## src/rtl/riu_wr_if_iodelay_if.sv

```systemverilog
// Command and RIU bus bundle for the RIU register write engine.
// master = command logic side, slave = write engine side.
interface riu_wr_if_iodelay_if;
    logic        valid_i;
    logic        trig_re;
    logic [5:0]  addr_i;
    logic        nib_i;
    logic [1:0]  bg_i;
    logic [15:0] wr_data_i;
    logic [15:0] riu_rd_data_bg0;
    logic [15:0] riu_rd_data_bg1;
    logic [15:0] riu_rd_data_bg2;
    logic [15:0] riu_rd_data_bg3;
    logic [5:0]  riu_addr;
    logic [1:0]  riu_nib_sel;
    logic [15:0] riu_wr_data;
    logic [3:0]  riu_wr_en_bg;
    logic        busy_o;
    logic        wr_done_o;
    logic        wr_err_o;
    logic        wr_timeout_o;
    logic [15:0] rb_data_o;

    modport master (
        output valid_i, trig_re, addr_i, nib_i, bg_i, wr_data_i,
        output riu_rd_data_bg0, riu_rd_data_bg1,
        output riu_rd_data_bg2, riu_rd_data_bg3,
        input  riu_addr, riu_nib_sel, riu_wr_data, riu_wr_en_bg,
        input  busy_o, wr_done_o, wr_err_o, wr_timeout_o, rb_data_o
    );

    modport slave (
        input  valid_i, trig_re, addr_i, nib_i, bg_i, wr_data_i,
        input  riu_rd_data_bg0, riu_rd_data_bg1,
        input  riu_rd_data_bg2, riu_rd_data_bg3,
        output riu_addr, riu_nib_sel, riu_wr_data, riu_wr_en_bg,
        output busy_o, wr_done_o, wr_err_o, wr_timeout_o, rb_data_o
    );
endinterface

```

## src/rtl/riu_wr_if_iodelay.sv

```systemverilog
// RIU register write engine: wait for valid, single-cycle write strobe,
// optional readback compare, done/error/timeout reporting.
module riu_wr_if_iodelay #(
    parameter int unsigned RD_LAT  = 2,
    parameter int unsigned VERIFY  = 1,
    parameter int unsigned TIMEOUT = 1000
) (
    input logic clk,
    input logic rst,
    riu_wr_if_iodelay_if.slave bus
);
    typedef enum logic [2:0] {
        IDLE, WAIT_VLD, WRITE, RB_WAIT, CHECK, DONE
    } state_t;

    localparam logic [15:0] TO_LAST = 16'(TIMEOUT - 1);
    localparam logic [3:0]  RB_LAST = 4'(RD_LAT - 1);

    state_t      state;
    logic [5:0]  addr_q;
    logic        nib_q;
    logic [1:0]  bg_q;
    logic [15:0] data_q;
    logic [15:0] to_cnt;
    logic [3:0]  rb_cnt;
    logic [15:0] rd_sel;

    always_comb begin
        rd_sel = bus.riu_rd_data_bg0;
        unique case (bg_q)
            2'd0: rd_sel = bus.riu_rd_data_bg0;
            2'd1: rd_sel = bus.riu_rd_data_bg1;
            2'd2: rd_sel = bus.riu_rd_data_bg2;
            2'd3: rd_sel = bus.riu_rd_data_bg3;
            default: rd_sel = bus.riu_rd_data_bg0;
        endcase
    end

    always_ff @(posedge clk) begin
        if (rst) begin
            state            <= IDLE;
            addr_q           <= '0;
            nib_q            <= 1'b0;
            bg_q             <= '0;
            data_q           <= '0;
            to_cnt           <= '0;
            rb_cnt           <= '0;
            bus.riu_addr     <= '0;
            bus.riu_nib_sel  <= '0;
            bus.riu_wr_data  <= '0;
            bus.riu_wr_en_bg <= '0;
            bus.busy_o       <= 1'b0;
            bus.wr_done_o    <= 1'b0;
            bus.wr_err_o     <= 1'b0;
            bus.wr_timeout_o <= 1'b0;
            bus.rb_data_o    <= '0;
        end else begin
            // strobe and done are single-cycle pulses
            bus.riu_wr_en_bg <= '0;
            bus.wr_done_o    <= 1'b0;
            unique case (state)
                IDLE: begin
                    if (bus.trig_re) begin
                        addr_q           <= bus.addr_i;
                        nib_q            <= bus.nib_i;
                        bg_q             <= bus.bg_i;
                        data_q           <= bus.wr_data_i;
                        to_cnt           <= '0;
                        bus.wr_err_o     <= 1'b0;
                        bus.wr_timeout_o <= 1'b0;
                        bus.busy_o       <= 1'b1;
                        state            <= WAIT_VLD;
                    end
                end
                WAIT_VLD: begin
                    to_cnt <= to_cnt + 16'd1;
                    if (bus.valid_i) begin
                        bus.riu_wr_en_bg <= 4'(1) << bg_q;
                        bus.riu_addr     <= addr_q;
                        bus.riu_wr_data  <= data_q;
                        bus.riu_nib_sel  <= nib_q ? 2'b10 : 2'b01;
                        state            <= WRITE;
                    end else if (to_cnt == TO_LAST) begin
                        bus.wr_timeout_o <= 1'b1;
                        bus.wr_done_o    <= 1'b1;
                        state            <= DONE;
                    end
                end
                WRITE: begin
                    if (VERIFY != 0) begin
                        rb_cnt <= '0;
                        state  <= RB_WAIT;
                    end else begin
                        bus.riu_nib_sel <= 2'b00;
                        bus.wr_done_o   <= 1'b1;
                        state           <= DONE;
                    end
                end
                RB_WAIT: begin
                    if (rb_cnt == RB_LAST) begin
                        state <= CHECK;
                    end else begin
                        rb_cnt <= rb_cnt + 4'd1;
                    end
                end
                CHECK: begin
                    bus.rb_data_o   <= rd_sel;
                    bus.wr_err_o    <= (rd_sel != data_q);
                    bus.riu_nib_sel <= 2'b00;
                    bus.wr_done_o   <= 1'b1;
                    state           <= DONE;
                end
                DONE: begin
                    bus.busy_o <= 1'b0;
                    state      <= IDLE;
                end
                default: state <= IDLE;
            endcase
        end
    end
endmodule

```

## src/flat_wrapper.sv

```systemverilog
// flat-port wrapper written by rule: the top's interface ports become plain ports
module riu_wr_if_iodelay_flat 
#(
    parameter int unsigned RD_LAT  = 2,
    parameter int unsigned VERIFY  = 1,
    parameter int unsigned TIMEOUT = 1000
)
  (clk, rst, bus_valid_i, bus_trig_re, bus_addr_i, bus_nib_i, bus_bg_i, bus_wr_data_i, bus_riu_rd_data_bg0, bus_riu_rd_data_bg1, bus_riu_rd_data_bg2, bus_riu_rd_data_bg3, bus_riu_addr, bus_riu_nib_sel, bus_riu_wr_data, bus_riu_wr_en_bg, bus_busy_o, bus_wr_done_o, bus_wr_err_o, bus_wr_timeout_o, bus_rb_data_o);
  riu_wr_if_iodelay_if bus_i ();
  input logic clk;
  input logic rst;
  input wire logic [$bits(bus_i.valid_i)-1:0] bus_valid_i;
  input wire logic [$bits(bus_i.trig_re)-1:0] bus_trig_re;
  input wire logic [$bits(bus_i.addr_i)-1:0] bus_addr_i;
  input wire logic [$bits(bus_i.nib_i)-1:0] bus_nib_i;
  input wire logic [$bits(bus_i.bg_i)-1:0] bus_bg_i;
  input wire logic [$bits(bus_i.wr_data_i)-1:0] bus_wr_data_i;
  input wire logic [$bits(bus_i.riu_rd_data_bg0)-1:0] bus_riu_rd_data_bg0;
  input wire logic [$bits(bus_i.riu_rd_data_bg1)-1:0] bus_riu_rd_data_bg1;
  input wire logic [$bits(bus_i.riu_rd_data_bg2)-1:0] bus_riu_rd_data_bg2;
  input wire logic [$bits(bus_i.riu_rd_data_bg3)-1:0] bus_riu_rd_data_bg3;
  output wire logic [$bits(bus_i.riu_addr)-1:0] bus_riu_addr;
  output wire logic [$bits(bus_i.riu_nib_sel)-1:0] bus_riu_nib_sel;
  output wire logic [$bits(bus_i.riu_wr_data)-1:0] bus_riu_wr_data;
  output wire logic [$bits(bus_i.riu_wr_en_bg)-1:0] bus_riu_wr_en_bg;
  output wire logic [$bits(bus_i.busy_o)-1:0] bus_busy_o;
  output wire logic [$bits(bus_i.wr_done_o)-1:0] bus_wr_done_o;
  output wire logic [$bits(bus_i.wr_err_o)-1:0] bus_wr_err_o;
  output wire logic [$bits(bus_i.wr_timeout_o)-1:0] bus_wr_timeout_o;
  output wire logic [$bits(bus_i.rb_data_o)-1:0] bus_rb_data_o;
  assign bus_i.valid_i = bus_valid_i;
  assign bus_i.trig_re = bus_trig_re;
  assign bus_i.addr_i = bus_addr_i;
  assign bus_i.nib_i = bus_nib_i;
  assign bus_i.bg_i = bus_bg_i;
  assign bus_i.wr_data_i = bus_wr_data_i;
  assign bus_i.riu_rd_data_bg0 = bus_riu_rd_data_bg0;
  assign bus_i.riu_rd_data_bg1 = bus_riu_rd_data_bg1;
  assign bus_i.riu_rd_data_bg2 = bus_riu_rd_data_bg2;
  assign bus_i.riu_rd_data_bg3 = bus_riu_rd_data_bg3;
  assign bus_riu_addr = bus_i.riu_addr;
  assign bus_riu_nib_sel = bus_i.riu_nib_sel;
  assign bus_riu_wr_data = bus_i.riu_wr_data;
  assign bus_riu_wr_en_bg = bus_i.riu_wr_en_bg;
  assign bus_busy_o = bus_i.busy_o;
  assign bus_wr_done_o = bus_i.wr_done_o;
  assign bus_wr_err_o = bus_i.wr_err_o;
  assign bus_wr_timeout_o = bus_i.wr_timeout_o;
  assign bus_rb_data_o = bus_i.rb_data_o;
  riu_wr_if_iodelay #(.RD_LAT(RD_LAT), .VERIFY(VERIFY), .TIMEOUT(TIMEOUT)) u_core (.clk(clk), .rst(rst), .bus(bus_i));
endmodule
```

## config.mk

```make
export PLATFORM = asap7
export DESIGN_NAME = riu_wr_if_iodelay_flat
export DESIGN_NICKNAME = d
export VERILOG_FILES = /design/src/rtl/riu_wr_if_iodelay_if.sv /design/src/rtl/riu_wr_if_iodelay.sv /design/src/flat_wrapper.sv
export SDC_FILE = /design/constraint.sdc
export NUM_CORES = 1
export LEC_CHECK = 0
export BUFFER_PORTS_ARGS = -buffer_cell BUFx2_ASAP7_75t_R
export CORE_ASPECT_RATIO = 0.7
export CORE_MARGIN = 0.75
export CORE_UTILIZATION = 35
export CORNER = WC
export CTS_CLUSTER_SIZE = 28
export DETAILED_ROUTE_END_ITERATION = 10
export PLACE_DENSITY = 0.56
export SYNTH_ARGS = -nofsm -noshare
export SYNTH_HDL_FRONTEND = slang
export SYNTH_SLANG_ARGS = --single-unit
```

## constraint.sdc

```tcl
# times in ps, capacitances in fF
create_clock -name clk -period 660 [get_ports clk]
set_input_delay 99 -clock clk [delete_from_list [all_inputs] [get_ports clk]]
set_output_delay 99 -clock clk [all_outputs]
set_load 1 [all_outputs]
```

# Yosys cells after proc, flatten, opt, wreduce, memory -nomap -nowiden
# Index checks and enable logic that the tools add are counted.
totals:
  ff_bits: 96
  inputBits: 93
  output_inout_bits: 48
  wordCells: 79
op_classes:
  addsub: 2
  n_eq_ne: 18
  shift: 1
  mux: 23
  bitwise_logic: 2
  reduce_logical: 17
op_table:
  columns: ["cell", "count"]
  rows:
  - ["$pmux 16 s4", 1]
  - ["$pmux 16 s2", 1]
  - ["$add 16x1->16 const B", 1]
  - ["$eq 16x10->1 const B", 1]
  - ["$mux 16", 1]
  - ["$ne 16x16->1", 1]
  - ["$pmux 3 s5", 1]
  - ["$reduce_and 2->1", 7]
  - ["$mux 3", 4]
  - ["$reduce_bool 2->1", 5]
  - ["$ne 2x2->1 const B", 4]
  - ["$pmux 1 s2", 4]
  - ["$pmux 4 s2", 1]
  - ["$eq 3x2->1 const B", 2]
  - ["$eq 3x3->1 const B", 2]
  - ["$mux 1", 6]
  - ["$add 4x1->4 const B", 1]
  - ["$eq 2x2->1 const B", 2]
  - ["$eq 4x1->1 const B", 1]
  - ["$mux 2", 2]
  - ["$mux 4", 1]
  - ["$ne 2x1->1 const B", 2]
  - ["$pmux 2 s2", 1]
  - ["$reduce_and 4->1", 1]
  - ["other kinds (9)", 10]

# Logic depth before layout (Yosys ltp)
# Gate-level depths: netlist of run 1.
logic_depth:
  word_depth: 4
  depth_mapped: 10
  ltp_nobuf: 7

# Worst setup path after synthesis of run 1
# Ideal clock, no wire load.
synth_path:
  path_kind: "reg2reg"
  start: "register u_core.to_cnt[0]"
  end: "register u_core.to_cnt[15]"
  setup_time_ps: 28.3
  arrival_ps: 496.0
  t_required_ps: 631.7
  path_slack_ps: 135.7
  stages_incl_launch_ff: 8
  n_path_buf: 0
  synth_period_minus_slack_ps: 524.3
  cell_sequence: "DFFHQNx1 -> OR3x1 -> OR4x1 -> OR3x1 -> OR4x1 -> OR3x1 -> NOR2x1 -> OA21x2"
synth_via:
  elab_chain_len: 2
synth_lines:
  columns: ["element", "line", "text"]
  rows:
  - ["start: declaration", "riu_wr_if_iodelay.sv:24", "logic [15:0] to_cnt;"]
  - ["start signal: assignment", "riu_wr_if_iodelay.sv:76", "to_cnt <= to_cnt + 16'd1;"]
  - ["$add 16x1->16", "riu_wr_if_iodelay.sv:76", null]
  - ["$pmux 16 s2", "riu_wr_if_iodelay.sv:61", "unique case (state)"]
# Every way passes these cells.
# A chain may end at the register's enable or synchronous reset.

# Worst setup path after layout of run 1
layout_path:
  start: "register u_core.bg_q[0]"
  end: "register u_core.bus.wr_err_o (netlist name)"
layout_via:
  elab_chain_len: 4
  word_cells_on_any_way: 7
  classes_between: "4 x eq/ne; 2 x mux; 1 x reduce/logical"
layout_lines:
  columns: ["element", "line", "text"]
  rows:
  - ["start: declaration", "riu_wr_if_iodelay.sv:22", "logic [1:0] bg_q;"]
  - ["start signal: assignment", "riu_wr_if_iodelay.sv:66", "bg_q <= bus.bg_i;"]
  - ["$eq 2x2->1, or another cell as far along", "riu_wr_if_iodelay.sv:30", "unique case (bg_q)"]
  - ["$pmux 16 s4 (*)", "riu_wr_if_iodelay.sv:30", null]
  - ["$ne 16x16->1 (*)", "riu_wr_if_iodelay.sv:108", "bus.wr_err_o <= (rd_sel != data_q);"]
  - ["$pmux 1 s2 (*)", "riu_wr_if_iodelay.sv:61", null]
# Every way passes the cells marked *; elsewhere a longest branch is shown, timed or not.

==> impl_results.md, run 1 <==
- Largest net degree at the start of global routing: 46
- Busiest grt layer: M2
- Port bufs: 140
- Final nets: 830
- P_int: between 0.0002 and 0.0003 W
- Hold Path Cell Cnt: 2
- Synthesis-to-finish area growth: 10.3%
- Post-synth top area share: a little over a third
- Post-CTS sizing: 0
- Synth area leader: DFFHQNx1
- Placed Cells: 818
- Placer congestion estimate: between 0.5 and 0.6
- Switch Pwr: approximately 0.00011 W
- Synth Net Count: slightly below 800
- CP Buf/Inv Count: 1
- Leakage: about 1100 nW
- Remaining global-route overflow: 0
- Number of global-route vias before repair: 5,476
- Hold Crit Class: input port to flip-flop
- Share of post-route cells with drive strength above 1: 47.6%
- Die Wd: approximately 20 um
- ANT nets after route: 0
- Global routing usage on M3: between 10% and 20%
- Final Skew: between 7 and 8 ps
- Crit path max-delay family: simple AND/OR/NAND/NOR gates
- Sequential share of power: 43.0%
- Most numerous cell in the Yosys netlist: INVx1
- Post-synthesis cell area: 80.0 um2
- Top cells by count, synth: INVx1 (102), BUFx2 (98), DFFHQNx1 (96)
- Tot GR Track Use: 8.20%
- Die height: 14.2 um
- Final period utilization: a little under nine tenths
- Main synth FF type: DFFHQNx1
- Combinational power share: about 30%
- Final Hold Viols: 0
- Grt M2 use: 21.9%
- First-pass GRT wire length: approximately 2800 um
- Cell area power density: 4120 mW/mm2
- Slowest Stage Delay on Critical Path: 103 ps
- Num rows: 46
- IO Count: 141
- Core area: 224 um2
- H-tree Lvls: 3
- Setup crit end kind: flip-flop
- Syn_area_per_cell: roughly 0.12 um2
- Starting Density: ~36%
- Sequential cell area fraction in the yosys report: 35.0%
- CTS buffer count: 9
- Total power: approximately 0.00036 W
- Crit path launch type: flip-flop
- Vias per cell: 7.05
- Max cap viols: 0
- Hold EP: u_core.nib_q
- Post-route cell area: approximately 88 um2
- CTS clk-pin slew, worst paths: roughly 46 ps
- Final TNS setup: 0 ps
- Max_slew headroom: 26.7%
- Detailed placement HPWL: 1400 um
- Final non-filler cell total: 834
- # clock sinks: between 90 and 100
- Async SR Flop Fraction: 0%
- Vias: 5,882
- Post-DR wirelength/cell: approximately 2.2 um
- Critical Path RT: 759 ps
- DRT iter0 DRCs: 169
- Worst-skew pair later-pin latency: 99 ps
- Peak supply drop: 1280 uV
- Reg-to-Reg End: u_core.bus.wr_err_o
- Die area: 277 um2
- Synth top area cells: DFFHQNx1 (35%), OA211x2 (12%), BUFx2 (8.9%)
- Yosys cell types: 28
- Sw Share: between 20 and 30%
- Placed Area: 85.5 um2
- Clk pwr share: around 28%
- DRT Pass-1 Iters: 4
- CP Class: flip-flop to flip-flop
- Final slew viol count: 0
- Post-CTS Setup Bufs: 0
- Crit path max fanout: 45
- WP data arrival: 660 ps
- RSZ-0062 raised after global routing: no
- Synthesized flop and latch total: 96
- Slowest stage cell, crit path: DFFHQNx2
- CTS Hold Bufs: 0
- Final critical delay including setup and external delays: 561 ps
- Max frequency: 1780 MHz
- Status: finished, final reports clean
- R2R setup slack: 99 ps
- CTS tree: built
- HP Start: bus_nib_i
- CTS root buf: BUFx4
- YS warnings: 1
- DRC violations left: 0
- CTS max path bufs: 2
- M4 Use GR: 3.19%
- Routed wire length: approximately 1900 um
- Critical Path, Cell by Cell: BUFx3 -> AND2x2 -> AOI21x1 -> AO21x1 -> XNOR2x2 -> OR5x1 -> OR4x1 -> AO32x1
- Worst R2R Start: u_core.bg_q[0]
- Worst Max-Slew Pin Slew: 235 ps
- Diode count: 0
- Synth Instances: 683
- FF-to-FF path depth: 8
- Final setup fails: 0
[how the worst max path moves through the flow]
stage	startpoint	end	slack (ps)	cells past startpoint
floorplan	u_core.to_cnt[0]	u_core.to_cnt[15]	136	7
global placement	u_core.bg_q[0]	u_core.bus.wr_err_o	110	8
detailed placement	u_core.bg_q[0]	u_core.bus.wr_err_o	104	8
CTS	u_core.bg_q[0]	u_core.bus.wr_err_o	100	8
global route	u_core.bg_q[0]	u_core.bus.wr_err_o	83	8
finish	u_core.bg_q[0]	u_core.bus.wr_err_o	99	8
[power groups by stage]
stage / logic, W / registers, W / clock network (W)
6_report: 0.000106 / 0.000156 / 0.000101
5_1_grt: 0.000112 / 0.000157 / 0.000106
4_1_cts: 0.000107 / 0.000156 / 0.000102
3_5_place_dp: 0.000107 / 0.000162 / 0
3_3_place_gp: 0.000106 / 0.000162 / 0
2_1_floorplan: 0.0000955 / 0.000161 / 0
[cells in the final DEF (no fill, tap or decap), drive strengths merged]
master / instances
NOR3: 1
AND4: 3
DFFHQN: 96
BUF: 160
CKINVDC: 2
OR5: 5
NAND2: 41
OR2: 37
OR4: 9
OA21: 15
AOI21: 14
AO32: 1
AO221: 2
OA211: 79
AOI211: 10
OAI21: 15
AND3: 12
AND2: 30
NOR2: 13
AO33: 1
OR3: 16
XNOR2: 20
INV: 107
AO21: 52
OA22: 1
[state kept, by name, indices dropped and copies added, names as in the netlist, 3 cells and up]
name,flops
u_core.bus.riu_wr_data,16
u_core.bus.riu_wr_en_bg,4
u_core.addr_q,6
u_core.bus.rb_data_o,16
u_core.bus.riu_addr,6
u_core.to_cnt,16
u_core.data_q,16
u_core.state,3
u_core.rb_cnt,4
[worst reg2reg max path, stage delays in order (launching register included)]
cell      delay, ps
DFFHQNx2        103
BUFx3            81
AND2x2           74
AOI21x1          19
AO21x1           45
XNOR2x2          60
OR5x1            73
OR4x1            61
AO32x1           47
[kinds of logic after synthesis]
logic type | synth area share (%)
flip-flops | 35.0
AO/OA/AOI/OAI | 26.4
XOR/XNOR | 4.01
buffers and inverters | 15.9
AND/OR/NAND/NOR | 18.7
[stage by stage]
step | hold WS (ps) | utilization (%) | setup WS, ps
final | 46.1 | 39.4 | 98.9
after floorplan | 82.5 | - | 136
after CTS | 41.6 | 39.4 | 99.7
after global routing | 38.5 | 39.4 | 83.1
after detailed placement | 86.0 | 38.2 | 104
after global placement | 86.5 | 38.2 | 110
[area by class of cell]
cell class / instances / area, um2
Clock buffer: 11 / 1.79
Clock inverter: 5 / 0.948
Fill cell: 1121 / 136
Inverter: 104 / 4.59
Multi-Input combinational cell: 377 / 39.3
Sequential cell: 96 / 28.0
Tap cell: 92 / 2.68
Timing Repair Buffer: 149 / 10.9
[per-layer routing]
metal	up-vias	share of wire, %	routed length, um
M1	2307	-	-
M2	3093	47	869
M3	406	39	724
M4	76	11	203
M5	0	3.1	57
M6	0	0	0
M7	-	0	0
No activity file was read; power rests on OpenSTA's default activity.
==> run 2: changes to the inputs <==
- CELL_PAD_IN_SITES_DETAIL_PLACEMENT: default -> 2
- CELL_PAD_IN_SITES_GLOBAL_PLACEMENT: default -> 2
- CORE_UTILIZATION: 35 -> 34
- PLACE_DENSITY: 0.56 -> 0.81
==> run 2 against run 1 <==
  * Die area grew 2.7%
  * First-iteration DRC count is 4.1% lower
  * Fmax fell by 3.0%
  * Clock skew is 0.70 ps lower
  * Global-route usage up 0.99 points
  * Wire length increased by 15%
  * Via count is 3.6% higher
  * Sequential cell count unchanged
  * Critical endpoint unchanged
  * Largest power group unchanged
  * Combinational power about the same
  * Cell area up 0.53%
==> impl_results.md, run 2 (synthesis results as in run 1) <==
- Final critical delay including setup and external delays: 579 ps
- Worst Max-Slew Pin Slew: approximately 240 ps
- Final period utilization: 87.7%
- Largest net degree at the start of global routing: 55
- WL M4: approximately 200 um
- Slowest stage cell, crit path: DFFHQNx2
- CTS clk-pin slew, worst paths: 48 ps
- Tot GR Track Use: under 10%
- Max_slew headroom: between 20% and 30%
- Crit path max-delay family: simple AND/OR/NAND/NOR gates
- WL M2: 915 um
- Post-route cell area: 88.7 um2
- Status: finished, final reports clean
- Final slew viol count: 0
- Remaining global-route overflow: 0
- ANT nets after route: 0
- Num rows: 47
- Vias per cell: approximately 7.3
- WP data arrival: 677 ps
- Die area: 284 um2
- Dpl ws: just over 90 ps
- DRT Pass-1 Iters: 4
- Total power: 0.000366 W
- # clock sinks: between 90 and 100
- DRT iter0 DRCs: roughly 160
- CTS root buf: BUFx4
- Commonest non-fill, non-tap cell in the layout: BUFx2
- Number of global-route vias before repair: 6,178
- Vias: a little over 6k
- Synthesis-to-finish area growth: 10.9%
- Reg area: 28.0 um2
- Final setup fails: 0
- Fin worst setup slack: 81.4 ps
- Crit path max fanout: 31
- DRC violations left: 0
- Area of the multi-input gates: 39.3 um2
- Routed wl M3: 965 um
- Die Wd: 19.8 um
- Port bufs: 140
- Final Hold Viols: 0
- Starting Density: 34.5%
- Leakage: 1090 nW
- Fill cells: roughly 1.4k
- Placer congestion estimate: 0.556
- Final nets: 833
- Critical Path RT: 758 ps
- Peak supply drop: 1150 uV
- Routed wire length: around 2100 um
- Placed Area: 85.8 um2
- Final non-filler cell total: between 800 and 900
- Diode count: 0
- Share of post-route cells with drive strength above 1: 47.8%
- CP Class: flip-flop to flip-flop
- Placed Cells: about 820
- Slowest Stage Delay on Critical Path: 100 ps
- CTS max path bufs: 2
- Critical Path, Cell by Cell: BUFx2 -> AND2x2 -> AO21x1 -> XNOR2x2 -> AO221x1 -> OR5x1 -> OR4x1 -> AO32x1
- Post-CTS sizing: 0
- H-tree Lvls: 3
- First-pass GRT wire length: about 3300 um
- CP Buf/Inv Count: 1
- CTS buffer count: 9
- Post-DR wirelength/cell: 2.55 um
- Commonest cells after routing, fill and taps aside: BUFx2 (151), INVx1 (101), DFFHQNx1 (94), OA211x2 (79), AO21x1 (52)
- Die height: 14.3 um
- Cell area power density: 4130 mW/mm2
- Max cap viols: 0
- Setup crit end kind: flip-flop
- IO Count: 141
- Max frequency: 1730 MHz
- Crit path launch type: flip-flop
- Core area: roughly 230 um2
- CTS Hold Bufs: 0
- Detailed placement HPWL: 1610 um
- Worst-skew pair later-pin latency: 99 ps
- Final TNS setup: 0 ps
- Hold Crit Class: input port to flip-flop
- RSZ-0062 raised after global routing: no
- CTS tree: built
- Post-CTS Setup Bufs: 0
- Final Skew: 7.28 ps
-- run 2: cell count changes in the layout (fill, tap and decap cells not counted) --
cell          delta
BUFx2            +5
BUFx3            -2
CKINVDCx5p33     +2
INVx5            -1
CKINVDCx8        -1
-- run 2: final cells by class --
class | count | share of cell area [%]
clock buffer | 11 | 2.02
sequential | 96 | 31.6
timing repair buffer | 152 | 12.5
multi-input combinational | 377 | 44.3
clock inverter | 5 | 1.31
tap | 94 | 3.09
inverter | 104 | 5.17
-- run 2: worst reg2reg max path: stages (launching register included) --
cell      delay (ps)
DFFHQNx2         100
BUFx2             99
AND2x2            65
AO21x1            33
XNOR2x2           57
AO221x1           46
OR5x1             77
OR4x1             53
AO32x1            46
-- run 2: final timing paths --
path,startpoint,to,slack (ps),cells past startpoint
max,u_core.bg_q[0],u_core.bus.wr_err_o,81,8
max reg2reg,u_core.bg_q[0],u_core.bus.wr_err_o,81,8
min reg2reg,u_core.bus.rb_data_o[13],u_core.bus.rb_data_o[13],87,1
min,bus_nib_i,u_core.nib_q,43,2
-- run 2: metal layers --
metal | track usage [%] | share of wire [%] | vias to the layer above
M7 | 0 | 0 | -
M6 | 0 | 0 | 0
M5 | 2.04 | 2.8 | 0
M4 | 3.74 | 9.4 | 86
M3 | 17.3 | 45 | 299
M2 | 21.8 | 43 | 3394
M1 | - | - | 2313
-- run 2: stage by stage --
stage / utilization (%) / hold slack [ps]
CTS: 38.2 / 41.0
detailed placement: 36.9 / 86.8
finish: 38.2 / 43.5
global route: 38.2 / 37.5
global placement: 36.9 / 85.2
floorplan: - / 82.5
-- run 2: report_power, final --
part           internal, W  leakage [nW]  switching [W]
combinational    0.0000553           795      0.0000527
clock            0.0000479          44.8      0.0000532
sequential        0.000151           254     0.00000534
total             0.000254          1090       0.000111
==> run 3: changes to the inputs <==
- ABC_AREA: default -> 1
- CELL_PAD_IN_SITES_DETAIL_PLACEMENT: 2 -> 1
- CELL_PAD_IN_SITES_GLOBAL_PLACEMENT: 2 -> 1
- CORE_UTILIZATION: 34 -> 43
- PLACE_DENSITY: 0.81 -> 0.82
- clock period: 660 -> 650 ps (I/O delays scaled with it)
==> run 3 against run 2 <==
  * Clock power down 11%
  * Worst setup slack better by 15 ps
  * Worst hold slack better by 4.5 ps
  * Sequential cell count unchanged
  * Combinational power up 39%
  * Cell area up 5.1%
  * Critical path type unchanged
  * Fmax up 4.6%
  * Wire length down 12%
  * Count of clock-buffer cells in the layout up 4
==> impl_results.md, run 3 <==
- Status: finished, final reports clean
- Synth Instances: 675
- CTS root buf: BUFx4
- Final Util: 50.1%
- CTS clk-pin slew, worst paths: around 43 ps
- YS warnings: 1
- Post-synth top area share: 34.3%
- Most numerous cell in the Yosys netlist: INVx1
- CP Class: flip-flop to flip-flop
- Sequential share of power: between 40% and 50%
- Crit path max fanout: 16
- Slowest stage cell, crit path: DFFHQNx2
- Peak supply drop: 1780 uV
- Post-CTS Setup Bufs: 0
- Share of post-route cells with drive strength above 1: a little under 40%
- H-tree Lvls: 3
- Synth area leader: DFFHQNx1
- Largest net degree at the start of global routing: just under 70
- Synthesized flop and latch total: 96
- Final Hold Viols: 0
- Cell area power density: 4440 mW/mm2
- Max frequency: 1810 MHz
- Final critical delay including setup and external delays: 553 ps
- Reg area: 28.0 um2
- Leakage: 1110 nW
- Synth Net Count: 768
- Sequential cell area fraction in the yosys report: around a third
- Combinational power share: 36.8%
- Async SR Flop Fraction: 0%
- Die area: 234 um2
- Final slew viol count: 0
- Max cap viols: 0
- RSZ-0062 raised after global routing: no
- Worst-skew pair later-pin latency: 96 ps
- Num rows: between 40 and 50
- Starting Density: 43.8%
- Final setup fails: 0
- Final TNS setup: 0 ps
- Core area: 186 um2
- P_int: 0.000273 W
- Total power: roughly 0.00041 W
- First-pass GRT wire length: between 2000 and 3000 um
- Setup crit end kind: flip-flop
- Synthesis-to-finish area growth: 14.4%
- Detailed placement HPWL: 1440 um
- Sw Share: 33.8%
- CTS tree: built
- Final period utilization: 85.1%
- Dpl ws: 107 ps
- Top cells by count, synth: INVx1 (125), OA21x2 (104), DFFHQNx1 (96)
- CTS buffer count: 9
- Critical Path RT: 723 ps
- R2R setup slack: 97 ps
- Final nets: 885
- DRT iter0 DRCs: 74
- Die Wd: 18.0 um
- Worst Max-Slew Pin Slew: 269 ps
- Syn_area_per_cell: 0.121 um2
- Die height: 13.0 um
- Main synth FF type: DFFHQNx1
- Critical Path, Cell by Cell: INVx4 -> NAND2x1 -> OAI21x1 -> NOR2x1 -> XOR2x2 -> NAND2x1 -> NOR2x1 -> NAND2x1 -> NOR2x1 -> OAI21x1
- Hold Crit Class: input port to flip-flop
- Diode count: 0
- Vias: 6,016
- DRC violations left: 0
- Max_slew headroom: 16.1%
- Commonest cells after routing, fill and taps aside: BUFx2 (145), INVx1 (123), OA21x2 (104), DFFHQNx1 (94), NAND2x1 (74)
- Tot GR Track Use: between 10% and 20%
- Crit path launch type: flip-flop
- Yosys cell types: 33
- CTS max path bufs: 2
- Port bufs: 140
- WP data arrival: 627 ps
- Post-CTS sizing: 0
- Slowest Stage Delay on Critical Path: 155 ps
- Area of the multi-input gates: 44.3 um2
- CTS Hold Bufs: 0
- Remaining global-route overflow: 0
- Fin worst setup slack: 96.7 ps
- Clk pwr share: around 22%
- IO Count: 141
- Switch Pwr: approximately 0.00014 W
- Fill cells: between 1k and 1.5k
- Final Skew: about 6.6 ps
- ANT nets after route: 0
- Number of global-route vias before repair: ~6.1k
- Placer congestion estimate: 0.574
- Commonest non-fill, non-tap cell in the layout: BUFx2
- # clock sinks: 96
- Post-DR wirelength/cell: between 2 and 2.5 um
- Vias per cell: between 6 and 7
- Post-synthesis cell area: a little over 80 um2
- DRT Pass-1 Iters: 4
- Routed wire length: 1880 um
- Synth top area cells: DFFHQNx1 (34%), OA21x2 (13%), NAND3x1 (8.5%)
==> run 3: power by group through the flow <==
stage                      Clock, W  Sequential (W)  Combinational [W]
final                     0.0000895        0.000172           0.000152
after global routing      0.0000945        0.000173           0.000161
after CTS                 0.0000907        0.000172           0.000153
after detailed placement          0        0.000178           0.000152
after global placement            0        0.000178           0.000150
after floorplan                   0        0.000174           0.000130
==> run 3: per-layer routing <==
layer  GRT usage [%]  wire length [um]  part of all wire [%]  up-vias
M1                 -                 -                     -     2386
M2              22.4               766                    41     3214
M3              19.8               875                    47      323
M4              3.79               161                   8.6       93
M5              2.84                74                   3.9        0
M6                 0                 0                     0        0
M7                 0                 0                     0        -
==> run 3: worst max-delay path: cells and delay by family, from the launching register on <==
family | cells | cell delay, ps
buffers and inverters | 1 | 73
and+or+nand+nor | 6 | 202
DFF | 1 | 155
AOI/OAI and AO/OA | 2 | 49
xor gates and xnor gates | 1 | 48
==> run 3: worst paths after layout <==
kind,from,depth (start not counted),endpoint
setup / recovery,u_core.bg_q[0],10,u_core.bus.wr_err_o
hold / removal,bus_nib_i,2,u_core.nib_q
setup reg to reg,u_core.bg_q[0],10,u_core.bus.wr_err_o
hold reg to reg,u_core.bus.wr_timeout_o,1,u_core.bus.wr_timeout_o
==> run 3: logic make-up after synthesis <==
family / Yosys count / synth area share [%]
AO/OA/AOI/OAI: 177 / 23.1
buffers and inverters: 169 / 11.4
flip-flops: 96 / 34.3
AND/OR/NAND/NOR: 225 / 29.6
XOR/XNOR: 8 / 1.57
==> run 3: cell type report <==
class | instances | area share, %
Sequential cell | 96 | 30.1
Timing Repair Buffer | 146 | 11.5
Clock inverter | 1 | 0.0782
Inverter | 129 | 6.22
Multi-Input combinational cell | 410 | 47.5
Clock buffer | 15 | 2.08
Tap cell | 84 | 2.63
==> run 3: per-stage QoR <==
step	cells	hold WS (ps)	cell area, um2
after detailed placement	865	80.9	91.2
after floorplan	675	74.9	81.5
final	881	47.9	93.2
after global placement	865	77.2	91.2
after global routing	881	39.0	93.2
after CTS	881	44.3	93.2
